===== config.mk =====
export PLATFORM = ihp-sg13g2
export DESIGN_NAME = block_bank_ctrl
export DESIGN_NICKNAME = d
export VERILOG_FILES = /design/src/rtl/block_bank_ctrl_pkg.sv /design/src/rtl/block_bank_ctrl_arb.sv /design/src/rtl/block_bank_ctrl.sv
export SDC_FILE = /design/constraint.sdc
export NUM_CORES = 1
export LEC_CHECK = 0
export BUFFER_PORTS_ARGS = -buffer_cell sg13g2_buf_2
export CAP_MARGIN = 20
export CORE_MARGIN = 20
export CORE_UTILIZATION = 43
export DETAILED_ROUTE_END_ITERATION = 7
export PLACE_DENSITY = 0.88
export SLEW_MARGIN = 40
export SYNTH_ARGS = -nofsm -noshare
export SYNTH_HDL_FRONTEND = slang
export SYNTH_HIERARCHICAL = 1
export SYNTH_SLANG_ARGS = --single-unit

===== constraint.sdc =====
create_clock -name clk -period 1.5 [get_ports clk]
set_clock_uncertainty 0.1 [all_clocks]
set_input_delay 0.225 -clock clk [delete_from_list [all_inputs] [get_ports clk]]
set_output_delay 0.225 -clock clk [all_outputs]
set_load 0.02 [all_outputs]

===== src/rtl/block_bank_ctrl_pkg.sv =====
// ============================================================================
//  block_bank_ctrl_pkg : FSM state and block-operation encodings
//  Revision 1.0
// ============================================================================
`default_nettype none

package block_bank_ctrl_pkg;

  typedef enum logic [1:0] {
    S_IDLE  = 2'd0,
    S_ISSUE = 2'd1,
    S_WAIT  = 2'd2,
    S_RESP  = 2'd3
  } state_t;

  typedef enum logic [1:0] {
    OP_READ  = 2'd0,
    OP_WRITE = 2'd1,
    OP_CLEAR = 2'd2
  } op_t;

  // Clear outranks write when a requester raises both.
  function automatic op_t decode_op(input logic wr, input logic clr);
    return clr ? OP_CLEAR : (wr ? OP_WRITE : OP_READ);
  endfunction

endpackage

`default_nettype wire


===== src/rtl/block_bank_ctrl_arb.sv =====
// ============================================================================
//  rr_arbiter : combinational round-robin pick, searching upward from i_ptr
//  Revision 1.0
// ============================================================================
`default_nettype none

module rr_arbiter
  import block_bank_ctrl_pkg::*;
#(
  parameter int NREQ = 4,
  parameter int ID_W = 2
) (
  input  logic [NREQ-1:0] i_req,
  input  logic [ID_W-1:0] i_ptr,
  output logic [NREQ-1:0] o_gnt,
  output logic [ID_W-1:0] o_gnt_id
);

  logic            w_found;
  logic [ID_W-1:0] w_idx;

  always_comb begin
    o_gnt    = '0;
    o_gnt_id = '0;
    w_found  = 1'b0;
    w_idx    = '0;
    for (int k = 0; k < NREQ; k++) begin
      w_idx = ID_W'((int'(i_ptr) + k) % NREQ);
      if (!w_found && i_req[w_idx]) begin
        w_found       = 1'b1;
        o_gnt_id      = w_idx;
        o_gnt[w_idx]  = 1'b1;
      end
    end
  end

endmodule

`default_nettype wire


===== src/rtl/block_bank_ctrl.sv =====
// ============================================================================
//  block_bank_ctrl : shares a bank of storage blocks among NREQ requesters,
//  one transaction in flight, with ack timeout.   Revision 1.0
// ============================================================================
`default_nettype none

module block_bank_ctrl
  import block_bank_ctrl_pkg::*;
#(
  parameter int NREQ    = 4,
  parameter int DATA_W  = 16,
  parameter int ADDR_W  = 3,
  parameter int TIMEOUT = 15
) (
  input  logic                              clk,
  input  logic                              rst,
  input  logic [NREQ-1:0]                   i_req,
  input  logic [NREQ-1:0]                   i_req_write,
  input  logic [NREQ-1:0]                   i_req_clear,
  input  logic [NREQ*ADDR_W-1:0]            i_req_addr,
  input  logic [NREQ*DATA_W-1:0]            i_req_wdata,
  output logic [NREQ-1:0]                   o_done,
  output logic                              o_err,
  output logic [DATA_W-1:0]                 o_rdata,
  output logic [(1<<ADDR_W)-1:0]            o_blk_enable,
  output logic                              o_blk_write,
  output logic                              o_blk_rst,
  output logic [DATA_W-1:0]                 o_blk_wdata,
  input  logic [(1<<ADDR_W)*DATA_W-1:0]     i_blk_rdata,
  input  logic [(1<<ADDR_W)-1:0]            i_blk_ack
);

  localparam int ID_W  = (NREQ > 1) ? $clog2(NREQ) : 1;
  localparam int TMO_W = ($clog2(TIMEOUT + 1) < 4) ? 4 : $clog2(TIMEOUT + 1);

  state_t              r_state;
  state_t              w_state_nxt;
  logic [ID_W-1:0]     r_ptr;
  logic [ID_W-1:0]     r_id;
  logic [ADDR_W-1:0]   r_addr;
  op_t                 r_op;
  logic [DATA_W-1:0]   r_wdata;
  logic [DATA_W-1:0]   r_rdata;
  logic                r_err;
  logic [TMO_W-1:0]    r_tmo;

  logic [NREQ-1:0]     w_gnt;
  logic [ID_W-1:0]     w_gnt_id;
  logic                w_any;
  logic                w_ack_sel;
  logic                w_tmo_hit;

  rr_arbiter #(
    .NREQ (NREQ),
    .ID_W (ID_W)
  ) u_arb (
    .i_req    (i_req),
    .i_ptr    (r_ptr),
    .o_gnt    (w_gnt),
    .o_gnt_id (w_gnt_id)
  );

  assign w_any     = |w_gnt;
  assign w_ack_sel = i_blk_ack[r_addr];
  assign w_tmo_hit = (r_tmo == TMO_W'(TIMEOUT));

  always_ff @(posedge clk) begin
    if (rst) r_state <= S_IDLE;
    else     r_state <= w_state_nxt;
  end

  // Request fields are captured once at grant; later input changes are ignored.
  always_ff @(posedge clk) begin
    if (rst) begin
      r_ptr   <= '0;
      r_id    <= '0;
      r_addr  <= '0;
      r_op    <= OP_READ;
      r_wdata <= '0;
      r_rdata <= '0;
      r_err   <= 1'b0;
      r_tmo   <= '0;
    end else begin
      case (r_state)
        S_IDLE: begin
          if (w_any) begin
            r_id    <= w_gnt_id;
            r_addr  <= i_req_addr[w_gnt_id*ADDR_W +: ADDR_W];
            r_wdata <= i_req_wdata[w_gnt_id*DATA_W +: DATA_W];
            r_op    <= decode_op(i_req_write[w_gnt_id], i_req_clear[w_gnt_id]);
          end
        end
        S_WAIT: begin
          r_tmo <= r_tmo + 1'b1;
          if (w_ack_sel) begin
            r_rdata <= i_blk_rdata[r_addr*DATA_W +: DATA_W];
            r_err   <= 1'b0;
          end else if (w_tmo_hit) begin
            r_rdata <= '0;
            r_err   <= 1'b1;
          end
        end
        S_RESP: begin
          r_ptr <= (r_id == ID_W'(NREQ - 1)) ? '0 : r_id + 1'b1;
          r_tmo <= '0;
        end
        default: ;
      endcase
    end
  end

  always_comb begin
    w_state_nxt  = r_state;
    o_blk_enable = '0;
    o_blk_write  = 1'b0;
    o_blk_rst    = 1'b0;
    o_blk_wdata  = '0;
    o_done       = '0;
    case (r_state)
      S_IDLE: begin
        if (w_any) w_state_nxt = S_ISSUE;
      end
      S_ISSUE, S_WAIT: begin
        o_blk_enable[r_addr] = 1'b1;
        o_blk_write          = (r_op == OP_WRITE);
        o_blk_rst            = (r_op == OP_CLEAR);
        o_blk_wdata          = r_wdata;
        if (r_state == S_ISSUE)        w_state_nxt = S_WAIT;
        else if (w_ack_sel || w_tmo_hit) w_state_nxt = S_RESP;
      end
      S_RESP: begin
        o_done[r_id] = 1'b1;
        w_state_nxt  = S_IDLE;
      end
      default: w_state_nxt = S_IDLE;
    endcase
  end

  assign o_err   = r_err && (r_state == S_RESP);
  assign o_rdata = r_rdata;

endmodule

`default_nettype wire

==> flow_summary.toml, run 1 <==
[critical_path]
r2r_cells = 8
cp_top_family = "simple AND/OR/NAND/NOR gates"
critPathSlowestCell = "dfrbpq_2"
r2r-start = "r_ptr[1]"
cp-end-kind = "flop"
required_ns = 1.50
regToRegSetupSlack_ns = 0.07
reg2reg_to = "r_wdata[8]"
criticalPathCategory = "flop to flop"
path_max_fanout = 8
slowest_delay_ns = 0.22
critPathBufInv = 2
arrival_ns = 1.43
crit_chain = "buf_2 > a221oi_1 > nor2b_1 > nor4_2 > or3_2 > buf_8 > nand2_1 > a21oi_1"
startpoint_type = "flop"

[logic_synthesis]
yosysWarnings = 4
synth_comb_area_leader = "multiplexers"
seq_area_frac_synth = 0.3047
synth_compound_area_frac = 0.1450
synth_flop_cell = "dfrbpq_1"
synthSimpleGateAreaFrac = 0.1958
synth_top_cell_by_area = "dfrbpq_1"
avgSynthCellArea_um2 = 16.74
netlist_instances = 461
ys_ff_latch = 48
synth.area.top_cells = "dfrbpq_1 (30%), mux4_1 (20%), mux2_1 (6.1%)"
synth_common_cells = "nand2_1 (57), dfrbpq_1 (48), a21oi_1 (45), mux4_1 (40), o21ai_1 (31)"
synthMuxAreaShare = 0.2586
synth_top_area_share = 0.3047
syn-cell-area_mm2 = 0.007718
synth.distinct_cells = 35
synthXorXnorAreaFrac = 0.005642
synthMostInstantiatedCell = "nand2_1"

[global_routing]
grt_pass1_vias = 4768
grt_busiest_layer = "Metal2"
globalRouteTotalUtil = 0.1018
antenna_found_initial = 0
grt_overflow = 0
grt_pass1_wl_mm = 34.47
grtUsagemetal2 = 0.2744
grtUsagemetal3 = 0.1442
grt_max_degree = 9
grt.metal4_usage = 0.004462

[final_layout]
drive_above_1_share = 0.4482
antenna_cells = 0
syn_to_final_growth_pct = 44.95
instances_no_fill = 821
final_nets = 1049
utilization = 0.6523

[cts]
htreeDepth = 3
clock_latency_ns = 0.23
cts.sinks = 48
clockBufferDepth = 2
cts_buffers = 9
cts_tree = "built"
cts-root-buf = "buf_4"
clk_pin_slew_ns = 0.05

[sta]
rsz0062_at_grt = "yes"
slew_viol_final = 0
post-route-min-period_ns = 1.432
period_share = 0.9544
drv_fanout = 0
fmax_ghz = 0.6985
setup_slack_ns = 0.06842
tightest_slew_ns = 0.2893
maxSlewHeadroom = 0.8846
finalHoldViolations = 0
setup_viol = 0

[detailed_routing]
post_drt_wl_per_cell_um = 29.50
drt_first_pass_iters = 5
drt_iter0_drc = 218
final_antenna_net_count = 0
routed_wl_mm = 24.22
viasPerCell = 5.646
vias = 4635
drc_errors = 0

[min_path]
min_from = "rst"
holdPathStages = 2
hp-class = "input port to flop"
holdPathEnd = "o_rdata[9]"

[power_and_ir_drop]
p_comb_frac = 0.436
p_leak_nw = 454.4
irDropWorstVdd_mv = 4.469
power_density_mw_per_mm2 = 396.1
power_frac_seq = 0.453
clkPwrFrac = 0.111
total_power_mw = 4.431
swShare = 0.2750
intPower_mw = 3.212
p_sw_mw = 1.219

[floorplan]
coreArea_mm2 = 0.01715
ios = 273
die_x_um = 174.0
tap_cells = 0
initial_core_util = 0.4501
fp.dieArea_mm2 = 0.03027
die_h_um = 174.0
rows = 34

[placement]
place_inst = 801
place_congestion = 0.6442
portBuffers = 272
hpwl_mm = 21.06
place_ws_ns = -0.1325

[run_status]
status = "finished, final reports clean"

[flow_run]
max-cap-violations = 0
==> worst reg2reg max path, stage by stage (launching register included) <==
cell	delay, ns
dfrbpq_2	0.22
buf_2	0.09
a221oi_1	0.16
nor2b_1	0.09
nor4_2	0.17
or3_2	0.22
buf_8	0.11
nand2_1	0.06
a21oi_1	0.07
==> power by group through the flow <==
stage / logic (mW) / clock network (mW) / registers, mW
2_1_floorplan: 1.23 / 0 / 2.01
3_3_place_gp: 1.71 / 0 / 2.02
3_5_place_dp: 1.74 / 0 / 2.03
4_1_cts: 1.75 / 0.505 / 2.00
5_1_grt: 2.06 / 0.548 / 2.01
6_report: 1.93 / 0.493 / 2.01
==> cells by family (layout without fill, tap and decap cells) <==
kind of cell | Yosys count | count (layout)
AO/OA/AOI/OAI | 108 | 108
XOR/XNOR | 3 | 3
buffers and inverters | 60 | 373
flip-flops | 48 | 48
multiplexers | 66 | 66
other | 1 | 48
AND/OR/NAND/NOR | 175 | 175
==> state kept, by name, indices dropped and copies added, names as in the netlist <==
| register | count |
|---|---|
| r_wdata | 16 |
| r_addr | 3 |
| r_tmo | 4 |
| r_ptr | 2 |
| r_state | 2 |
| o_rdata | 16 |
| r_err | 1 |
| r_op | 2 |
| r_id | 2 |
==> final cells by class <==
type	instances	area [um^2]
inverters	13	76.20
clock buffers	9	130.6
repair buffers	351	3507
tie cells	48	348.4
multi-input cells	352	4763
flip-flops and latches	48	2362
fillers	876	5962
==> metal layers <==
metal	wire length [um]	vias to the layer above
Metal2	14020	2089
Metal1	-	2431
Metal4	838	2
Metal5	6	-
Metal3	9354	113
==> worst max path at each step <==
stage,start,cells after the start,slack (ns),endpoint
3_5_place_dp,i_req[0],9,-0.13,r_wdata[8]
2_1_floorplan,r_ptr[1],10,0.09,r_id[0]
4_1_cts,r_ptr[0],8,-0.009,r_wdata[8]
3_3_place_gp,i_req[0],9,0.003,r_wdata[2]
6_report,r_ptr[1],8,0.07,r_wdata[8]
5_1_grt,r_ptr[1],8,-0.04,r_wdata[4]
==> layout by cell type, fill, tap and decap left out <==
master / netlist / layout
nor2_1: 22 / 22
xnor2_1: 2 / 2
or3_2: 0 / 1
nor4_1: 2 / 1
nand3_1: 14 / 14
a221oi_1: 13 / 13
buf_16: 1 / 2
dfrbpq_1: 48 / 42
nor2b_2: 1 / 1
nand2b_1: 6 / 6
buf_2: 16 / 291
mux4_1: 40 / 40
nand3b_1: 7 / 7
inv_1: 11 / 10
nor2_2: 2 / 2
dfrbpq_2: 0 / 6
a21oi_2: 7 / 11
or2_1: 1 / 1
a21oi_1: 45 / 41
nor3_1: 16 / 16
inv_2: 2 / 3
o21ai_1: 31 / 31
nand2_2: 0 / 16
nor3_2: 1 / 1
and3_1: 4 / 4
a22oi_1: 7 / 7
buf_4: 6 / 13
tiehi: 1 / 48
a21o_1: 5 / 5
and2_1: 23 / 23
xor2_1: 1 / 1
mux2_1: 26 / 26
nor4_2: 0 / 1
nand2_1: 57 / 41
and4_1: 1 / 1
buf_8: 10 / 20
nor2b_1: 17 / 17
buf_1: 14 / 34
==> stage by stage <==
step	hold WS, ns	TNS (ns)	instance area (um^2)
after floorplan	0.1632	0	8060
after global placement	0.1779	0	10680
after detailed placement	0.1779	-1.937	10680
after CTS	0.07834	-0.008618	10830
after global routing	0.07305	-0.3514	11190
final	0.09043	0	11190
==> what timing repair did <==
item / 4_1_cts / 5_1_grt
setup buffers: 0 / 11
gates cloned: 0 / 0
pin swaps: 0 / 26
hold endpoints to repair: 0 / 0
hold buffers: 0 / 0
setup endpoints to repair: 28 / 43
gates resized for setup: 4 / 49
No activity file was read; power rests on OpenSTA's default activity.
==> inputs of run 2 (changes only) <==
- MAX_ROUTING_LAYER: default -> Metal4
==> run 2 against run 1 <==
Non-clock buffer count did not move. Die area unchanged. Setup slack gained 0.0026 ns. Register-to-register slack about the same. Power about the same. Sequential share of layout area is the same. Fmax is 0.18% higher. Clock power increased by 0.8%. Sequential cell count is the same. Global-route usage rose by 4.0 points.
==> flow_summary.toml, run 2 (synthesis results as in run 1) <==
[cts]
clk_pin_slew_ns = 0.05
cts.sinks = 48
clockBufferDepth = 2
cts_buffers = 9
clock_latency_ns = 0.23
cts-root-buf = "buf_4"
htreeDepth = 3
cts.hold.buffers_added = 0
cts_tree = "built"

[detailed_routing]
final_antenna_net_count = 0
post_drt_wl_per_cell_um = 29.49
drt_iter0_drc = 220
viasPerCell = 5.716
vias = 4693
drt_first_pass_iters = 5
routed_wl_mm = 24.21
drc_errors = 0

[sta]
setup_viol = 0
drv_fanout = 0
period_share = 0.9527
rsz0062_at_grt = "yes"
finalHoldViolations = 0
whs_ns = 0.09153
maxSlewHeadroom = 0.8853
tightest_slew_ns = 0.2876
post-route-min-period_ns = 1.429
fmax_ghz = 0.6998
slew_viol_final = 0

[global_routing]
antenna_found_initial = 0
grt_max_degree = 9
globalRouteTotalUtil = 0.1413
grt_pass1_vias = 4802
grt_overflow = 0
grt_pass1_wl_mm = 34.54

[placement]
place_congestion = 0.8131
hpwl_mm = 21.06
portBuffers = 272

[power_and_ir_drop]
power_frac_seq = 0.452
p_comb_frac = 0.436
p_leak_nw = 454.4
swShare = 0.2754
irDropWorstVdd_mv = 4.355
clkPwrFrac = 0.112
power_density_mw_per_mm2 = 396.3
p_sw_mw = 1.221
intPower_mw = 3.212

[floorplan]
tap_cells = 0
ios = 273
die_x_um = 174.0
rows = 34
die_h_um = 174.0
fp.dieArea_mm2 = 0.03027
coreArea_mm2 = 0.01715
initial_core_util = 0.4501

[critical_path]
regToRegSetupSlack_ns = 0.07
required_ns = 1.17
startpoint_type = "flop"
critPathLaunch = "r_addr[0]"
criticalPathCategory = "flop to output pin"
r2r-start = "r_ptr[1]"
cp-end-kind = "output pin"
arrival_ns = 1.10
critPathSlowestCell = "dfrbpq_2"
r2r_cells = 8
crit_chain = "buf_4 > buf_1 > nand2_1 > nor3_1 > buf_2"
slowest_delay_ns = 0.24
path_max_fanout = 8
reg2reg_to = "r_wdata[8]"

[final_layout]
most-common-layout-cells = "buf_2 (291), tiehi (48), dfrbpq_1 (42)"
fill_cells = 876
drive_above_1_share = 0.4482
antenna_cells = 0
final_nets = 1049
syn_to_final_growth_pct = 44.95
layout_commonest_cell = "buf_2"
utilization = 0.6523

[min_path]
min_from = "rst"
holdPathStages = 2
holdPathEnd = "o_rdata[9]"
hp-class = "input port to flop"

[flow_run]
max-cap-violations = 0

[run_status]
status = "finished, final reports clean"
-- run 2: cell counts in the layout (fill, tap and decap cells not counted) --
No cell type changed its count.
-- run 2: final cells by class --
class | instances | area [um^2] | share of cell area
clock buffers | 9 | 130.6 | 0.01168
inverters | 13 | 76.20 | 0.006812
multi-input cells | 352 | 4763 | 0.4257
flip-flops and latches | 48 | 2362 | 0.2112
tie cells | 48 | 348.4 | 0.03114
repair buffers | 351 | 3507 | 0.3135
-- run 2: metrics by stage --
step | setup TNS [ns] | cell area [um^2] | total power, mW | cells | setup WS, ns
after global placement | 0 | 10680 | 3.729 | 801 | 0.002784
after global routing | -0.3563 | 11190 | 4.622 | 821 | -0.04388
after CTS | -0.008618 | 10830 | 4.258 | 810 | -0.008618
final | 0 | 11190 | 4.434 | 821 | 0.07100
after detailed placement | -1.937 | 10680 | 3.766 | 801 | -0.1325
after floorplan | 0 | 8060 | 3.237 | 508 | 0.08632
-- run 2: what timing repair did --
action | CTS | global route
resized for setup | 4 | 49
setup buffers | 0 | 11
pin swaps | 0 | 26
endpoints found under the setup margin | 28 | 43
-- run 2: worst max-delay path, delay by kind of cell, from the launching register on --
family	cells	cell delay, ns
DFF	1	0.24
buffers and inverters	3	0.41
and+or+nand+nor	2	0.23
-- run 2: power groups by stage --
stage	clock network [mW]	registers [mW]	logic, mW
floorplan	0	2.01	1.23
global placement	0	2.02	1.71
detailed placement	0	2.03	1.74
CTS	0.505	2.00	1.75
global route	0.548	2.01	2.06
finish	0.497	2.01	1.93
-- run 2: worst max path at each step --
| stage | endpoint | cells past startpoint | slack [ns] |
|---|---|---|---|
| 2_1_floorplan | r_id[0] | 10 | 0.09 |
| 3_3_place_gp | r_wdata[2] | 9 | 0.003 |
| 3_5_place_dp | r_wdata[8] | 9 | -0.13 |
| 4_1_cts | r_wdata[8] | 8 | -0.009 |
| 5_1_grt | r_wdata[4] | 8 | -0.04 |
| 6_report | o_blk_enable[3] | 5 | 0.07 |
-- run 2: routing by layer --
metal   GRT usage  up-vias  wire [um]
Metal2     0.2748     2125      13950
Metal3     0.1439      137       9349
Metal5          -        -          0
Metal1          -     2431          -
Metal4   0.004462        0        909
==> inputs of run 3 (changes only) <==
--- a/config.mk
+++ b/config.mk
@@ -9,8 +9,8 @@
 export CAP_MARGIN = 20
 export CORE_MARGIN = 20
-export CORE_UTILIZATION = 43
+export CORE_UTILIZATION = 48
 export DETAILED_ROUTE_END_ITERATION = 7
 export MAX_ROUTING_LAYER = Metal4
-export PLACE_DENSITY = 0.88
+export PLACE_DENSITY = 0.93
 export SLEW_MARGIN = 40
 export SYNTH_ARGS = -nofsm -noshare
==> constraint.sdc (replaced) <==
create_clock -name clk -period 1.6 [get_ports clk]
set_clock_uncertainty 0.1 [all_clocks]
set_input_delay 0.24 -clock clk [delete_from_list [all_inputs] [get_ports clk]]
set_output_delay 0.24 -clock clk [all_outputs]
set_load 0.01 [all_outputs]
==> run 3 against run 2 <==
Cell area down 3.0%. Wire length up 3.6%. Non-clock buffer count down 3. Sequential power down 6%. Combinational power down 15%. Worst hold slack better by 0.0081 ns. Clock power down 8.0%. Core utilization up 5.8 points. Highest routed layer unchanged.
==> flow_summary.toml, run 3 (synthesis results as in run 1) <==
[run_status]
status = "finished, final reports clean"

[critical_path]
arrival_ns = 1.54
critPathSlowestCell = "dfrbpq_1"
crit_chain = "buf_1 > buf_8 > buf_2 > mux2_1 > a221oi_1 > o21ai_1 > nand3_1 > a21oi_1"
critPathLaunch = "r_addr[2]"
startpoint_type = "flop"
required_ns = 1.61
r2r_cells = 8
criticalPathCategory = "flop to flop"
cp-end-kind = "flop"
r2r-start = "r_addr[2]"
slowest_delay_ns = 0.28
reg2reg_to = "o_rdata[6]"
cp_top_family = "buffers and inverters"
path_max_fanout = 8
critPathBufInv = 3
regToRegSetupSlack_ns = 0.06

[detailed_routing]
vias = 4914
routed_wl_mm = 25.09
drt_iter0_drc = 299
drt_first_pass_iters = 4
final_antenna_net_count = 0
drc_errors = 0
viasPerCell = 6.007
post_drt_wl_per_cell_um = 30.67

[sta]
tightest_slew_ns = 0.2392
drv_fanout = 0
setup_viol = 0
post-route-min-period_ns = 1.538
setup_tns_ns = 0
fmax_ghz = 0.6503
finalHoldViolations = 0
maxSlewHeadroom = 0.9046
slew_viol_final = 0
period_share = 0.9611

[power_and_ir_drop]
power_density_mw_per_mm2 = 366.2
total_power_mw = 3.973
irDropWorstVdd_mv = 12.31
p_leak_nw = 358.9

[cts]
cts.hold.buffers_added = 0
clk_pin_slew_ns = 0.04
cts-root-buf = "buf_4"
cts_tree = "built"
clockBufferDepth = 2
clock_latency_ns = 0.23
htreeDepth = 3
cts.sinks = 48
cts_buffers = 9

[final_layout]
instances_no_fill = 818
design_area_mm2 = 0.01085
drive_above_1_share = 0.4059
fill_cells = 704
layout_commonest_cell = "buf_2"
most-common-layout-cells = "buf_2 (289), nand2_1 (57), tiehi (48)"
utilization = 0.7104
final_nets = 1046
seqCellArea_mm2 = 0.002357
syn_to_final_growth_pct = 40.55
antenna_cells = 0
multi_input_comb_area_mm2 = 0.004697

[placement]
place_area_mm2 = 0.01056
place_inst = 798
portBuffers = 272
hpwl_mm = 22.00
place_congestion = 0.8154

[global_routing]
globalRouteTotalUtil = 0.1618
grt_pass1_wl_mm = 36.51
grt_max_degree = 9
antenna_found_initial = 0
grt_pass1_vias = 4835
grt_overflow = 0

[min_path]
holdPathStages = 2
holdPathEnd = "r_err"
hp-class = "input port to flop"
min_from = "rst"

[floorplan]
coreArea_mm2 = 0.01527
initial_core_util = 0.5055
ios = 273
die_x_um = 166.8
fp.dieArea_mm2 = 0.02782
die_h_um = 166.8
rows = 32
tap_cells = 0

[flow_run]
max-cap-violations = 0
==> run 3: cell count changes in the layout (fill, tap and decap cells not counted), sizes merged <==
cell  before  now
buf      360  357
==> run 3: final cells by class <==
class / count / share of cell area
repair buffers: 348 / 0.2987
flip-flops and latches: 48 / 0.2173
inverters: 13 / 0.006857
tie cells: 48 / 0.03211
clock buffers: 9 / 0.01204
multi-input cells: 352 / 0.4330
==> run 3: metal layers <==
| metal | up-vias | track usage | wire length (um) |
|---|---|---|---|
| Metal1 | 2429 | - | - |
| Metal2 | 2259 | 0.3339 | 14530 |
| Metal3 | 226 | 0.1515 | 9131 |
| Metal4 | 0 | 0.002902 | 1435 |
| Metal5 | - | - | 0 |
==> run 3: worst max-delay path by stage <==
stage,end,slack (ns),depth (start not counted)
after detailed placement,r_wdata[15],-0.21,9
after floorplan,r_id[0],0.19,10
after global routing,r_wdata[6],-0.007,8
final,o_rdata[6],0.06,8
after CTS,o_blk_enable[1],0.02,6
after global placement,r_wdata[15],-0.04,9
==> run 3: through the flow <==
stage                     worst slack, ns  hold slack (ns)
after floorplan                    0.1863           0.1632
after global placement           -0.03977           0.1764
after detailed placement          -0.2051           0.1822
after CTS                         0.01758          0.08080
after global routing            -0.006755          0.08461
final                             0.06218          0.09961
==> run 3: what timing repair did <==
action,in CTS,in global routing
setup endpoints to repair,22,32
resized for setup,2,12
setup buffers,5,6
pin swaps,3,5
endpoints found under the hold margin,0,0
==> run 3: power by group <==
part           switching [mW]  internal, mW  total (mW)
sequential             0.0677          1.81        1.88
combinational           0.758         0.881        1.64
clock                   0.249         0.207       0.457
